### src/rtl/modulo_sekuencial.sv
// Sequential restoring divider: remainder (Dalja) and quotient (Heresi), one quotient bit per clock.
// Signed mode divides magnitudes and applies the stored result signs on the final step.
module modulo_sekuencial #(
  parameter  int WIDTH = 16,
  localparam int CNT_W = $clog2(WIDTH+1)
) (
  input  logic             Clock,
  input  logic             Reset_n,
  input  logic [WIDTH-1:0] Hyrja1,
  input  logic [WIDTH-1:0] Hyrja2,
  input  logic             Menyra,
  input  logic             in_valid,
  output logic             in_ready,
  output logic [WIDTH-1:0] Dalja,
  output logic [WIDTH-1:0] Heresi,
  output logic             DivZero,
  output logic             out_valid,
  input  logic             out_ready
);

  typedef enum logic [1:0] {S_IDLE, S_CALC, S_DONE} state_t;

  state_t           r_state;
  logic [WIDTH-1:0] r_rem, r_quo, r_dvs;
  logic [CNT_W-1:0] r_cnt;
  logic             r_qneg, r_rneg;

  logic             w_a_neg, w_b_neg, w_borrow, w_last;
  logic [WIDTH-1:0] w_a_abs, w_b_abs, w_rem_nxt, w_quo_nxt;
  logic [WIDTH:0]   w_sh, w_trial;

  assign w_a_neg = Menyra & Hyrja1[WIDTH-1];
  assign w_b_neg = Menyra & Hyrja2[WIDTH-1];
  assign w_a_abs = w_a_neg ? ('0 - Hyrja1) : Hyrja1;
  assign w_b_abs = w_b_neg ? ('0 - Hyrja2) : Hyrja2;

  // Shifted remainder is < 2*divisor, so the top bit of the (WIDTH+1)-bit trial is the borrow.
  assign w_sh      = {r_rem, r_quo[WIDTH-1]};
  assign w_trial   = w_sh - {1'b0, r_dvs};
  assign w_borrow  = w_trial[WIDTH];
  assign w_rem_nxt = w_borrow ? w_sh[WIDTH-1:0] : w_trial[WIDTH-1:0];
  assign w_quo_nxt = {r_quo[WIDTH-2:0], ~w_borrow};
  assign w_last    = (r_cnt == CNT_W'(WIDTH-1));

  always_ff @(posedge Clock or negedge Reset_n) begin
    if (!Reset_n) begin
      r_state   <= S_IDLE;
      r_rem     <= '0;
      r_quo     <= '0;
      r_dvs     <= '0;
      r_cnt     <= '0;
      r_qneg    <= 1'b0;
      r_rneg    <= 1'b0;
      in_ready  <= 1'b0;
      Dalja     <= '0;
      Heresi    <= '0;
      DivZero   <= 1'b0;
      out_valid <= 1'b0;
    end else begin
      case (r_state)
        S_IDLE: begin
          in_ready <= 1'b1;
          if (in_valid) begin
            in_ready <= 1'b0;
            if (Hyrja2 == '0) begin
              r_state   <= S_DONE;
              Dalja     <= Hyrja1;
              Heresi    <= '1;
              DivZero   <= 1'b1;
              out_valid <= 1'b1;
            end else begin
              r_state <= S_CALC;
              r_rem   <= '0;
              r_quo   <= w_a_abs;
              r_dvs   <= w_b_abs;
              r_cnt   <= '0;
              r_qneg  <= w_a_neg ^ w_b_neg;
              r_rneg  <= w_a_neg;
            end
          end
        end
        S_CALC: begin
          r_rem <= w_rem_nxt;
          r_quo <= w_quo_nxt;
          r_cnt <= r_cnt + CNT_W'(1);
          if (w_last) begin
            r_state   <= S_DONE;
            Dalja     <= r_rneg ? ('0 - w_rem_nxt) : w_rem_nxt;
            Heresi    <= r_qneg ? ('0 - w_quo_nxt) : w_quo_nxt;
            DivZero   <= 1'b0;
            out_valid <= 1'b1;
          end
        end
        S_DONE: begin
          if (out_ready) begin
            r_state   <= S_IDLE;
            out_valid <= 1'b0;
            in_ready  <= 1'b1;
          end
        end
        default: r_state <= S_IDLE;
      endcase
    end
  end

endmodule

### config.mk
export PLATFORM = asap7
export DESIGN_NAME = modulo_sekuencial
export DESIGN_NICKNAME = d
export VERILOG_FILES = /design/src/rtl/modulo_sekuencial.sv
export SDC_FILE = /design/constraint.sdc
export NUM_CORES = 1
export LEC_CHECK = 0
export BUFFER_PORTS_ARGS = -buffer_cell BUFx2_ASAP7_75t_R
export CAP_MARGIN = 30
export CORE_UTILIZATION = 50
export CORNER = WC
export DETAILED_ROUTE_END_ITERATION = 10
export GPL_TIMING_DRIVEN = 0
export PLACE_DENSITY = 0.71
export SYNTH_ARGS = -nofsm -noshare
export SYNTH_HDL_FRONTEND = slang
export SYNTH_SLANG_ARGS = --single-unit
### constraint.sdc
# times in ps, capacitances in fF
create_clock -name Clock -period 2070 [get_ports Clock]
set_input_delay 414 -clock Clock [delete_from_list [all_inputs] [get_ports Clock]]
set_output_delay 414 -clock Clock [all_outputs]
set_load 10 [all_outputs]
After elaboration in Yosys (flattened, before gate mapping)
Cells that the tools add are included.
{"block": "word_totals", "output_inout_bits": 35, "reg_bits": 92, "elab_cells": 79, "input_bits": 37}
{"block": "op_classes", "mux": 37, "n_reduce_logical": 11, "bitwise_logic": 5, "addsub": 6, "eq_ne": 8}
{"cell": "$mux W16", "n": 15}
{"cell": "$pmux W16 S2", "n": 4}
{"cell": "$sub A1 B16 Y16 const A", "n": 4}
{"cell": "$sub A17 B16 Y17", "n": 1}
{"cell": "$logic_not A16 Y1", "n": 1}
{"cell": "$mux W5", "n": 2}
{"cell": "$ne A2 B2 Y1 const B", "n": 5}
{"cell": "$pmux W5 S2", "n": 1}
{"cell": "$reduce_and A3 Y1", "n": 3}
{"cell": "$mux W2", "n": 4}
{"cell": "$mux W1", "n": 7}
{"cell": "$pmux W2 S3", "n": 1}
{"cell": "$add A5 B1 Y5 const B", "n": 1}
{"cell": "$eq A5 B4 Y1 const B", "n": 1}
{"cell": "$reduce_and A5 Y1", "n": 1}
{"cell": "$pmux W1 S2", "n": 2}
{"cell": "$reduce_and A4 Y1", "n": 1}
{"cell": "$reduce_bool A2 Y1", "n": 2}
{"cell": "$pmux W1 S3", "n": 1}
{"cell": "$reduce_bool A3 Y1", "n": 1}
{"cell": "$and A1 B1 Y1", "n": 2}
{"cell": "$eq A2 B1 Y1 const B", "n": 1}
{"cell": "$eq A2 B2 Y1 const B", "n": 1}
{"cell": "$logic_not A2 Y1", "n": 1}
{"cell": "3 further kinds", "n": 4}

Longest topological paths before layout
Gate-level depths: netlist (run 1).
{"block": "depth", "depth_word": 6, "depth_mapped": 16, "mapped_depth_nobuf": 14}

Worst setup path before layout (run 1)
OpenSTA, ideal clock, no wires.
{"block": "synth_timing", "path_type": "input port to flip-flop", "startpoint": "input Hyrja2[4]", "endpoint": "register r_rem[12]", "setup_ps": 39.1, "n_path_buf": 3, "t_arrival_ps": 1041.4, "required_time_ps": 2030.9, "path_stages": 13, "slack_ps": 989.4, "path_cell_list": "OR5x1 OR4x1 OR3x1 OR2x2 OR3x1 OR3x1 OR2x6 AND3x1 BUFx3 BUFx4f BUFx4f OR3x1 OAI21x1"}
{"block": "synth_via", "elab_chain_cells": 3}
{"item": "start: declaration", "line_no": "10", "text": "input logic [WIDTH-1:0] Hyrja2,"}
{"item": "$logic_not A16 Y1", "line_no": "65", "text": "if (Hyrja2 == '0) begin"}
{"item": "$ne A2 B2 Y1 (no line)"}
{"item": "$reduce_and A3 Y1 (no line)"}
{"item": "end signal: assignment", "line_no": "83", "text": "r_rem <= w_rem_nxt;"}
{"item": "end: declaration", "line_no": "24", "text": "logic [WIDTH-1:0] r_rem, r_quo, r_dvs;"}
Every way passes these cells.
A chain may end at the register's enable or synchronous reset.

Worst setup path in the final report (run 1)
{"block": "layout_timing", "startpoint": "input Hyrja2[3]", "endpoint": "register Heresi[4]"}
{"block": "layout_via", "elab_chain_cells": 3}
{"item": "$logic_not A16 Y1", "line_no": "65"}
{"item": "$ne A2 B2 Y1 (no line)"}
{"item": "$reduce_and A4 Y1 (no line)"}
{"item": "end signal: assignment", "line_no": "89", "text": "Heresi <= r_qneg ? ('0 - w_quo_nxt) : w_quo_nxt;"}
{"item": "end: declaration", "line_no": "15", "text": "output logic [WIDTH-1:0] Heresi,"}
Every way passes these cells.

==> metrics.txt, run 1 <==
# fillers=1214; Area Growth Syn to Fin=13.95%; nets=1008; Tmin final=1070 ps; GRT Total Usage=0.1014; Post-CTS Setup Inserts=0; outcome=finished, final reports clean; worst slew pin tran=115.3 ps; htree depth=3; proportion of layout cells with a drive suffix above 1=0.3908; Synth area leader=DFFASRHQNx1; ys flop type=DFFASRHQNx1; Setup CP Type=in -> reg; final setup vio count=0; Storage cell area=34.88 sq um; Routed Antenna Nets=0; port bufs=70; startpoint class of the critical path=primary input; Syn Inst Count=796; clk sinks=92; Post-CTS Hold Fix Bufs=0; Final Skew=8.867 ps; CP Data Required Time=2135 ps; num rows=53; DR pass1 iterations=4; PD cells=3208 nW/um^2; CORE AREA=207.9 sq um; first-pass GRT wire length=3631 microns; hpwl dp=1850 microns; yosys warns=1; fmax=0.9348 GHz; Longest Clk Path Bufs=2; P_leak=1.169 uW; peak supply drop=0.001031 V; via count=7950; Async SR Flop Fraction=1.000; multi-input logic area=63.26 sq um; 1st-iter DRT viols=168; synthesized cell area=106.2 sq um; starting density of the core=0.5107; post-synthesis sequential area ratio=0.3285; Die ar.=274.6 sq um; Final Hold Fails=0; Rel. slew slack=0.6396; Remaining Overflow, GRT=0; RSZ-0062 raised after global routing=no; Die Width=16.57 microns; Synth Register Bits=92; share of the synthesized area in the top cell type=0.3285; Post-CTS Resized=0; post-DR vias/cell=7.354; Worst Hold Class=reg -> reg; DRC Markers=0; pin count of the biggest net entering global routing=41; Critical Path AT=1135 ps; drt wl/cell=2.117 microns; GPL Wtd Cong=0.5890; Die Span Y=16.57 microns; count of different cell masters after synthesis=42; diode count=0; hold slack=82.45 ps; vias in the first global route=6971; worst skew pair latency=99 ps; crit path max fanout=10; final wirelength=2288 microns; Period Utilization, post-route=0.5168; Root Driver=BUFx4; Top Ports=72; CTS clk-pin slew, worst paths=46 ps; CTS tree=built; CTS buffer count=9; setup tns final=0 ps; number of maximum-capacitance violations=0; Slew Viols, Final=0; syn_area_per_cell=0.1334 sq um; critical path capture point type=flip-flop; Synth area leaders=DFFASRHQNx1 (33%), XNOR2x2 (8.2%), OA21x2 (6.0%), AO21x1 (5.9%), OA211x2 (4.4%)
## cell families after synthesis
group / count (synthesis) / share of synthesized area
other: 1 / 0.0004120
AND/OR/NAND/NOR: 225 / 0.1979
XOR/XNOR: 78 / 0.1183
buffers and inverters: 135 / 0.07513
flip-flops: 92 / 0.3285
adder cells (fa/ha/maj): 7 / 0.009339
AO/OA/AOI/OAI: 258 / 0.2704
## synthesized netlist by cell type (7+ instances only)
cell type / number
AOI22x1: 9
OA211x2: 40
AOI21x1: 19
AND4x1: 8
XOR2x2: 21
AND2x2: 32
OA21x2: 62
OR2x2: 15
AND3x1: 35
BUFx2: 35
XNOR2x2: 54
INVx1: 86
OAI21x1: 25
OR3x1: 51
DFFASRHQNx1: 92
NOR2x1: 14
NAND2x1: 50
AO22x1: 7
AO21x1: 72
## flip-flops by register name (all words and copies together) (netlist names), 2 cells and up
name and cells:
Dalja 16, Heresi 16, r_dvs 16, r_quo 16, r_rem 16, r_cnt 5
r_state 2
## layer usage
metal | routed length (microns) | global-route usage | part of all wire | vias to the layer above
M1 | - | - | - | 3002
M2 | 962 | 0.2648 | 0.42 | 4477
M3 | 1076 | 0.1903 | 0.47 | 435
M4 | 211 | 0.02082 | 0.092 | 36
M5 | 38 | 0.02126 | 0.017 | 0
M6 | 0 | 0 | 0 | 0
M7 | 0 | 0 | 0 | -
## area by class of cell
| type | count | share of cell area |
|---|---|---|
| flip-flops and latches | 92 | 0.2883 |
| clock buffers | 10 | 0.009039 |
| clock inverters | 6 | 0.007232 |
| repair buffers | 72 | 0.04773 |
| plain buffers | 49 | 0.03483 |
| tie cells | 92 | 0.03327 |
| well taps | 106 | 0.02555 |
| inverters | 86 | 0.03110 |
| multi-input cells | 568 | 0.5230 |
## report_power, final
part,internal [uW],switching (uW),total (uW)
combinational,132,145,277
clock,9.13,15.8,25.0
sequential,69.1,16.5,85.9
## path summary, 6_finish.rpt
kind / from / to / slack, ps / cells past startpoint
worst max register to register: r_dvs[0]$_DFFE_PN0P_ / Heresi[13]$_DFFE_PN0P_ / 1169 / 15
min in group asynchronous: Reset_n / r_cnt[1]$_DFFE_PN0P_ / 321 / 1
max in group asynchronous: Reset_n / Dalja[11]$_DFFE_PN0P_ / 1593 / 3
worst min register to register: Dalja[10]$_DFFE_PN0P_ / Dalja[10]$_DFFE_PN0P_ / 82 / 1
worst max-delay path: Hyrja2[3] / Heresi[4]$_DFFE_PN0P_ / 1000 / 13
worst min-delay path: Dalja[10]$_DFFE_PN0P_ / Dalja[10]$_DFFE_PN0P_ / 82 / 1
## per-stage QoR
| step | cells | utilization | total power [uW] | setup slack [ps] | cell area (sq um) |
|---|---|---|---|---|---|
| final | 1081 | 0.5820 | 388.0 | 1000 | 121.0 |
| after CTS | 1081 | 0.5820 | 387.5 | 1007 | 121.0 |
| after floorplan | 887 | - | 325.4 | 989.4 | 110.1 |
| after global routing | 1081 | 0.5820 | 402.5 | 990.9 | 121.0 |
| after detailed placement | 1065 | 0.5725 | 363.3 | 899.8 | 119.0 |
| after global placement | 1063 | 0.5693 | 361.3 | 904.4 | 118.3 |
## cells in the final DEF (no fill, tap or decap), types with 32 or more instances in the layout
cell / count
AND2x2: 32
OA211x2: 40
TIEHIx1: 92
OR3x1: 51
XNOR2x2: 54
AO21x1: 72
DFFASRHQNx1: 92
BUFx2: 104
AND3x1: 35
INVx1: 86
OA21x2: 62
NAND2x1: 50
## critical path: stages
cell and delay (ps):
BUFx2 30, OR5x1 91, OR4x1 78, OR3x1 60, OR2x2 46, OR3x1 62
OR3x1 60, OR2x6 50, AOI21x1 45, NAND2x1 45, BUFx2 61, BUFx4f 53
AOI22x1 29
No activity file was read; power rests on OpenSTA's default activity.
==> run 2: changes to the inputs <==
--- a/config.mk
+++ b/config.mk
@@ -5,13 +5,14 @@
 export SDC_FILE = /design/constraint.sdc
 export NUM_CORES = 1
 export LEC_CHECK = 0
+export ABC_AREA = 1
 export BUFFER_PORTS_ARGS = -buffer_cell BUFx2_ASAP7_75t_R
 export CAP_MARGIN = 30
 export CORE_UTILIZATION = 50
 export CORNER = WC
 export DETAILED_ROUTE_END_ITERATION = 10
 export GPL_TIMING_DRIVEN = 0
-export PLACE_DENSITY = 0.71
+export PLACE_DENSITY = 0.7
 export SYNTH_ARGS = -nofsm -noshare
 export SYNTH_HDL_FRONTEND = slang
 export SYNTH_SLANG_ARGS = --single-unit
==> constraint.sdc (replaced) <==
# times in ps, capacitances in fF
create_clock -name Clock -period 1062 [get_ports Clock]
set_input_delay 212.4 -clock Clock [delete_from_list [all_inputs] [get_ports Clock]]
set_output_delay 212.4 -clock Clock [all_outputs]
set_load 10 [all_outputs]
==> run 2 against run 1 <==
Compared with the run above: first-iteration DRC count increased by 3.6%; clock power increased by 94%; wire length increased by 13%; synthesized area increased by 7.3%; critical path depth increased by 4; non-clock buffer count decreased by 15.
==> metrics.txt, run 2 <==
Setup CP Type=reg -> reg; Post-CTS Resized=0; final setup vio count=0; RSZ-0062 raised after global routing=no; post-synthesis sequential area ratio=0.3061; pin count of the biggest net entering global routing=39; hpwl dp=2077 microns; startpoint class of the critical path=flip-flop; PD cells=6046 nW/um^2; Comb power frac=0.733; post-synthesis simple-gate area fraction=0.2855; vias in the first global route=7592; area share of fa/ha/maj cells after synthesis=0.001791; post-synthesis compound-gate area fraction=0.2560; Critical Path AT=934 ps; Synth Register Bits=92; Hold Path Stages=1; r2r worst-path depth=17; Reg power frac=0.204; Synth top cells by count=INVx1 (142), NOR2x1 (113), NAND2x1 (112); clk sinks=92; main combinational cell family by area after synthesis=simple AND/OR/NAND/NOR gates; peak supply drop=0.002286 V; wl on M2=1038 microns; Synth area leaders=DFFASRHQNx1 (31%), OAI21x1 (9.0%), NOR2x1 (8.7%), NAND2x1 (8.6%), AO21x1 (6.0%); Root Driver=BUFx4; Remaining Overflow, GRT=0; CORE AREA=223.7 sq um; Storage cell area=34.88 sq um; share of the synthesized area in the top cell type=0.3061; final wirelength=2584 microns; htree depth=3; most common cell after layout, fill and taps aside=INVx1; Die Span Y=17.10 microns; internal power=357.9 uW; CP Data Required Time=1134 ps; commonest cells after routing, fill and taps aside=INVx1 (142), NOR2x1 (113), NAND2x1 (112); yosys warns=1; placed cells=1214; CTS buffer count=9; proportion of layout cells with a drive suffix above 1=0.2306; multi-input logic area=69.78 sq um; Rel. slew slack=0.2786; Slew Viols, Final=0; Overall Power=779.2 uW; synthesized cell area=113.9 sq um; via count=8565; Top Ports=72; Worst Hold Class=reg -> reg; Clk pwr share=0.062; starting density of the core=0.5093; syn_area_per_cell=0.1212 sq um; drt wl/cell=2.103 microns; Area Growth Syn to Fin=13.10%; Routed Antenna Nets=0; GPL Wtd Cong=0.6045; Async SR Flop Fraction=1.000; critical path capture point type=flip-flop; Tmin final=861.5 ps; Synth area leader=DFFASRHQNx1; # fillers=1264; CTS clk-pin slew, worst paths=48 ps; sw frac=0.5391; diode count=0; DR pass1 iterations=4; Switch Pwr=420.1 uW; Final Hold Fails=0; port bufs=71; Longest Clk Path Bufs=2; xor and xnor area share after synthesis=0.06910; outcome=finished, final reports clean; 1st-iter DRT viols=174; worst slew pin tran=230.9 ps; num rows=55; M4 Routed Length=251 microns; ys flop type=DFFASRHQNx1; Final Skew=8.456 ps; fmax=1.161 GHz; number of maximum-capacitance violations=0; Reg2Reg Setup Slack=201 ps; DRC Markers=0; nets=1153; M3 wire len=1235 microns; first-pass GRT wire length=3980 microns; Post-Layout Cell Count=1229; Die Width=17.10 microns; CTS tree=built; P_leak=1.207 uW; Period Utilization, post-route=0.8112; most numerous cell in the Yosys netlist=INVx1; crit path max fanout=9; count of different cell masters after synthesis=38; post-DR vias/cell=6.969; Die ar.=292.2 sq um; worst skew pair latency=99 ps; GRT Total Usage=0.1103; setup tns final=0 ps; Syn Inst Count=940; Post-CTS Setup Inserts=0; Post-CTS Hold Fix Bufs=0
[run 2: per-stage QoR]
step / hold WS, ps / utilization / area, sq um / setup slack, ps
global route: 84.99 / 0.5760 / 128.9 / 169.3
global placement: 82.94 / 0.5645 / 126.3 / 169.7
finish: 82.58 / 0.5760 / 128.9 / 200.5
detailed placement: 83.47 / 0.5675 / 127.0 / 169.3
floorplan: 79.56 / - / 117.9 / 304.2
CTS: 82.87 / 0.5760 / 128.9 / 211.7
[run 2: cell type report]
class / count / share of cell area
clock inverters: 4 / 0.004639
clock buffers: 11 / 0.01007
plain buffers: 33 / 0.01980
inverters: 150 / 0.05193
tie cells: 92 / 0.03123
flip-flops and latches: 92 / 0.2706
well taps: 110 / 0.02489
repair buffers: 73 / 0.04537
multi-input cells: 664 / 0.5415
[run 2: worst max-delay path, cell delays in order, from the launching register on]
cell,delay (ps)
DFFASRHQNx1,123
INVx1,42
NOR2x1,39
FAx1,40
INVx1,34
AOI21x1,26
OAI21x1,29
OAI21x1,49
AOI211x1,119
NOR2x2,90
NOR2x1,33
AO21x2,57
NAND2x2,27
INVx2,14
NAND2x1,26
OAI21x1,25
AND2x2,37
OAI21x1,18
[run 2: power by group through the flow]
stage | clock, uW | combinational (uW) | sequential, uW
3_3_place_gp | 0 | 565 | 161
2_1_floorplan | 0 | 494 | 155
3_5_place_dp | 0 | 569 | 161
6_report | 48.6 | 572 | 159
4_1_cts | 49.2 | 570 | 159
5_1_grt | 51.6 | 596 | 162
[run 2: kinds of logic (layout without fill, tap and decap cells)]
family / count (synthesis) / in the layout
other: 1 / 92
xor gates and xnor gates: 49 / 49
buffers and inverters: 183 / 271
DFF: 92 / 92
AOI/OAI and AO/OA: 264 / 264
and+or+nand+nor: 350 / 350
adders and majority gates: 1 / 1
[run 2: final timing paths]
path / startpoint / to
worst max register to register: r_quo[15]$_DFFE_PN0P_ / Dalja[13]$_DFFE_PN0P_
min in group asynchronous: Reset_n / out_valid$_DFFE_PN0P_
max in group asynchronous: Reset_n / r_rem[2]$_DFFE_PN0P_
worst min register to register: Heresi[5]$_DFFE_PN0P_ / Heresi[5]$_DFFE_PN0P_
worst max-delay path: r_quo[15]$_DFFE_PN0P_ / Dalja[13]$_DFFE_PN0P_
worst min-delay path: Heresi[5]$_DFFE_PN0P_ / Heresi[5]$_DFFE_PN0P_
[run 2: per-layer routing]
metal / global-route usage / vias to the layer above / share of wire
M1: - / 3292 / -
M2: 0.2744 / 4759 / 0.40
M3: 0.2134 / 458 / 0.48
M4: 0.02674 / 56 / 0.097
M5: 0.02558 / 0 / 0.023
M6: 0 / 0 / 0
M7: 0 / - / 0
==> run 3: changes to the inputs <==
==> constraint.sdc (replaced) <==
# times in ps, capacitances in fF
create_clock -name Clock -period 870 [get_ports Clock]
set_input_delay 174 -clock Clock [delete_from_list [all_inputs] [get_ports Clock]]
set_output_delay 174 -clock Clock [all_outputs]
set_load 10 [all_outputs]
==> run 3 against run 2 <==
Compared with the run above: cell count rose by 0.65%; cell area is 0.51% higher; flip-flop and latch count stayed put; critical endpoint is now Heresi[15]$_DFFE_PN0P_; largest power group unchanged.
==> metrics.txt, run 3 (synthesis results as in run 2) <==
DR pass1 iterations=6; Longest Clk Path Bufs=2; most common cell after layout, fill and taps aside=INVx1; starting density of the core=0.5093; P_leak=1.221 uW; worst hold start=Heresi[5]$_DFFE_PN0P_; setup tns final=0 ps; via count=8541; R2R Path Start=r_quo[15]$_DFFE_PN0P_; pin count of the biggest net entering global routing=39; Die Span Y=17.10 microns; Remaining Overflow, GRT=0; Final Hold Fails=0; critical path capture point type=flip-flop; vias in the first global route=7592; Top Ports=72; worst skew pair latency=99 ps; Setup CP Type=reg -> reg; outcome=finished, final reports clean; PD cells=7370 nW/um^2; first-pass GRT wire length=3980 microns; port bufs=71; Cell Area, Placed=127.0 sq um; CORE AREA=223.7 sq um; Non-Filler Cell Area, Final=129.5 sq um; number of maximum-capacitance violations=0; CP Data Required Time=941 ps; startpoint class of the critical path=flip-flop; diode count=0; Worst Hold Class=reg -> reg; clk sinks=92; post-DR vias/cell=6.905; nets=1161; Area Growth Syn to Fin=13.68%; Post-CTS Hold Fix Bufs=0; Period Utilization, post-route=0.9637; Die Width=17.10 microns; Post-CTS Resized=0; hold slack=82.61 ps; Final Skew=8.811 ps; RR Endpoint=Heresi[15]$_DFFE_PN0P_; drt wl/cell=2.083 microns; proportion of layout cells with a drive suffix above 1=0.2360; crit path max fanout=10; hpwl dp=2077 microns; CTS tree=built; RSZ-0062 raised after global routing=no; Slew Viols, Final=0; final wirelength=2577 microns; htree depth=3; 1st-iter DRT viols=163; final setup vio count=0; worst slew pin tran=176.3 ps; CTS clk-pin slew, worst paths=48 ps; Hold Path Stages=1; Root Driver=BUFx4; r2r worst-path depth=17; peak supply drop=0.002799 V; Rel. slew slack=0.4491; Tmin final=838.4 ps; Die ar.=292.2 sq um; GRT Total Usage=0.1103; num rows=55; Reg2Reg Setup Slack=32 ps; Routed Antenna Nets=0; commonest cells after routing, fill and taps aside=INVx1 (142), NOR2x1 (113), NAND2x1 (112); GPL Wtd Cong=0.6045; fmax=1.193 GHz; Hold EP=Heresi[5]$_DFFE_PN0P_; CTS buffer count=9; DRC Markers=0; Critical Path AT=910 ps
==> run 3: cell count changes in the layout (fill, tap and decap cells not counted) <==
cell / delta
BUFx6f: +1
BUFx2: +7
==> run 3: worst max-delay path by stage <==
| stage | startpoint | end | slack [ps] | cells after the start |
|---|---|---|---|---|
| finish | r_quo[15]$_DFFE_PN0P_ | Heresi[15]$_DFFE_PN0P_ | 32 | 17 |
| global route | r_quo[15]$_DFFE_PN0P_ | Heresi[15]$_DFFE_PN0P_ | 2 | 17 |
| CTS | r_quo[15]$_DFFE_PN0P_ | Dalja[13]$_DFFE_PN0P_ | 20 | 17 |
| detailed placement | Hyrja2[3] | r_rem[1]$_DFFE_PN0P_ | 16 | 13 |
| global placement | Hyrja2[3] | r_rem[6]$_DFFE_PN0P_ | 16 | 13 |
| floorplan | r_quo[15]$_DFFE_PN0P_ | Dalja[6]$_DFFE_PN0P_ | 123 | 18 |
==> run 3: worst max-delay path, stage by stage, from the launching register on <==
cell and delay [ps]:
DFFASRHQNx1 123, INVx1 42, NOR2x1 39, FAx1 40, INVx1 34, AOI21x1 26, OAI21x1 29, OAI21x1 50
AOI211x1 82, NOR2x2 42, BUFx3 63, NAND2x1 44, INVx1 29, AND4x1 61, NAND2x1 32, OAI21x1 28
OAI21x1 20, OAI21x1 22
==> run 3: cell type report <==
type	instances	area, sq um
timing repair buffer	81	6.503
multi-input combinational	664	69.78
buffer	33	2.552
sequential	92	34.88
inverter	150	6.692
tie	92	4.024
clock inverter	4	0.5978
fill	1261	94.20
clock buffer	11	1.298
tap	110	3.208
==> run 3: what timing repair did <==
item / CTS / global route
setup buffers: 0 / 8
setup endpoints to repair: 0 / 7
endpoints found under the hold margin: 0 / 0
==> run 3: per-stage QoR <==
stage	power, uW	std cells	utilization	setup WS, ps
after floorplan	792.2	1031	-	123.2
after global placement	886.7	1212	0.5645	16.05
after detailed placement	890.9	1214	0.5675	15.65
after CTS	949.9	1229	0.5760	19.68
after global routing	992.4	1237	0.5790	1.871
final	954.7	1237	0.5790	31.59
==> run 3: routing by layer <==
metal / vias to the layer above / GRT usage / wire length, microns
M7: - / 0 / 0
M6: 0 / 0 / 0
M5: 0 / 0.02558 / 59
M4: 49 / 0.02674 / 259
M3: 452 / 0.2134 / 1234
M2: 4732 / 0.2744 / 1024
M1: 3308 / - / -
==> run 3: power breakdown <==
part           total, uW  internal [uW]  switching (uW)
combinational        701            265             435
sequential           194            151            42.8
clock               59.2           23.7            35.5
total                955            440             513
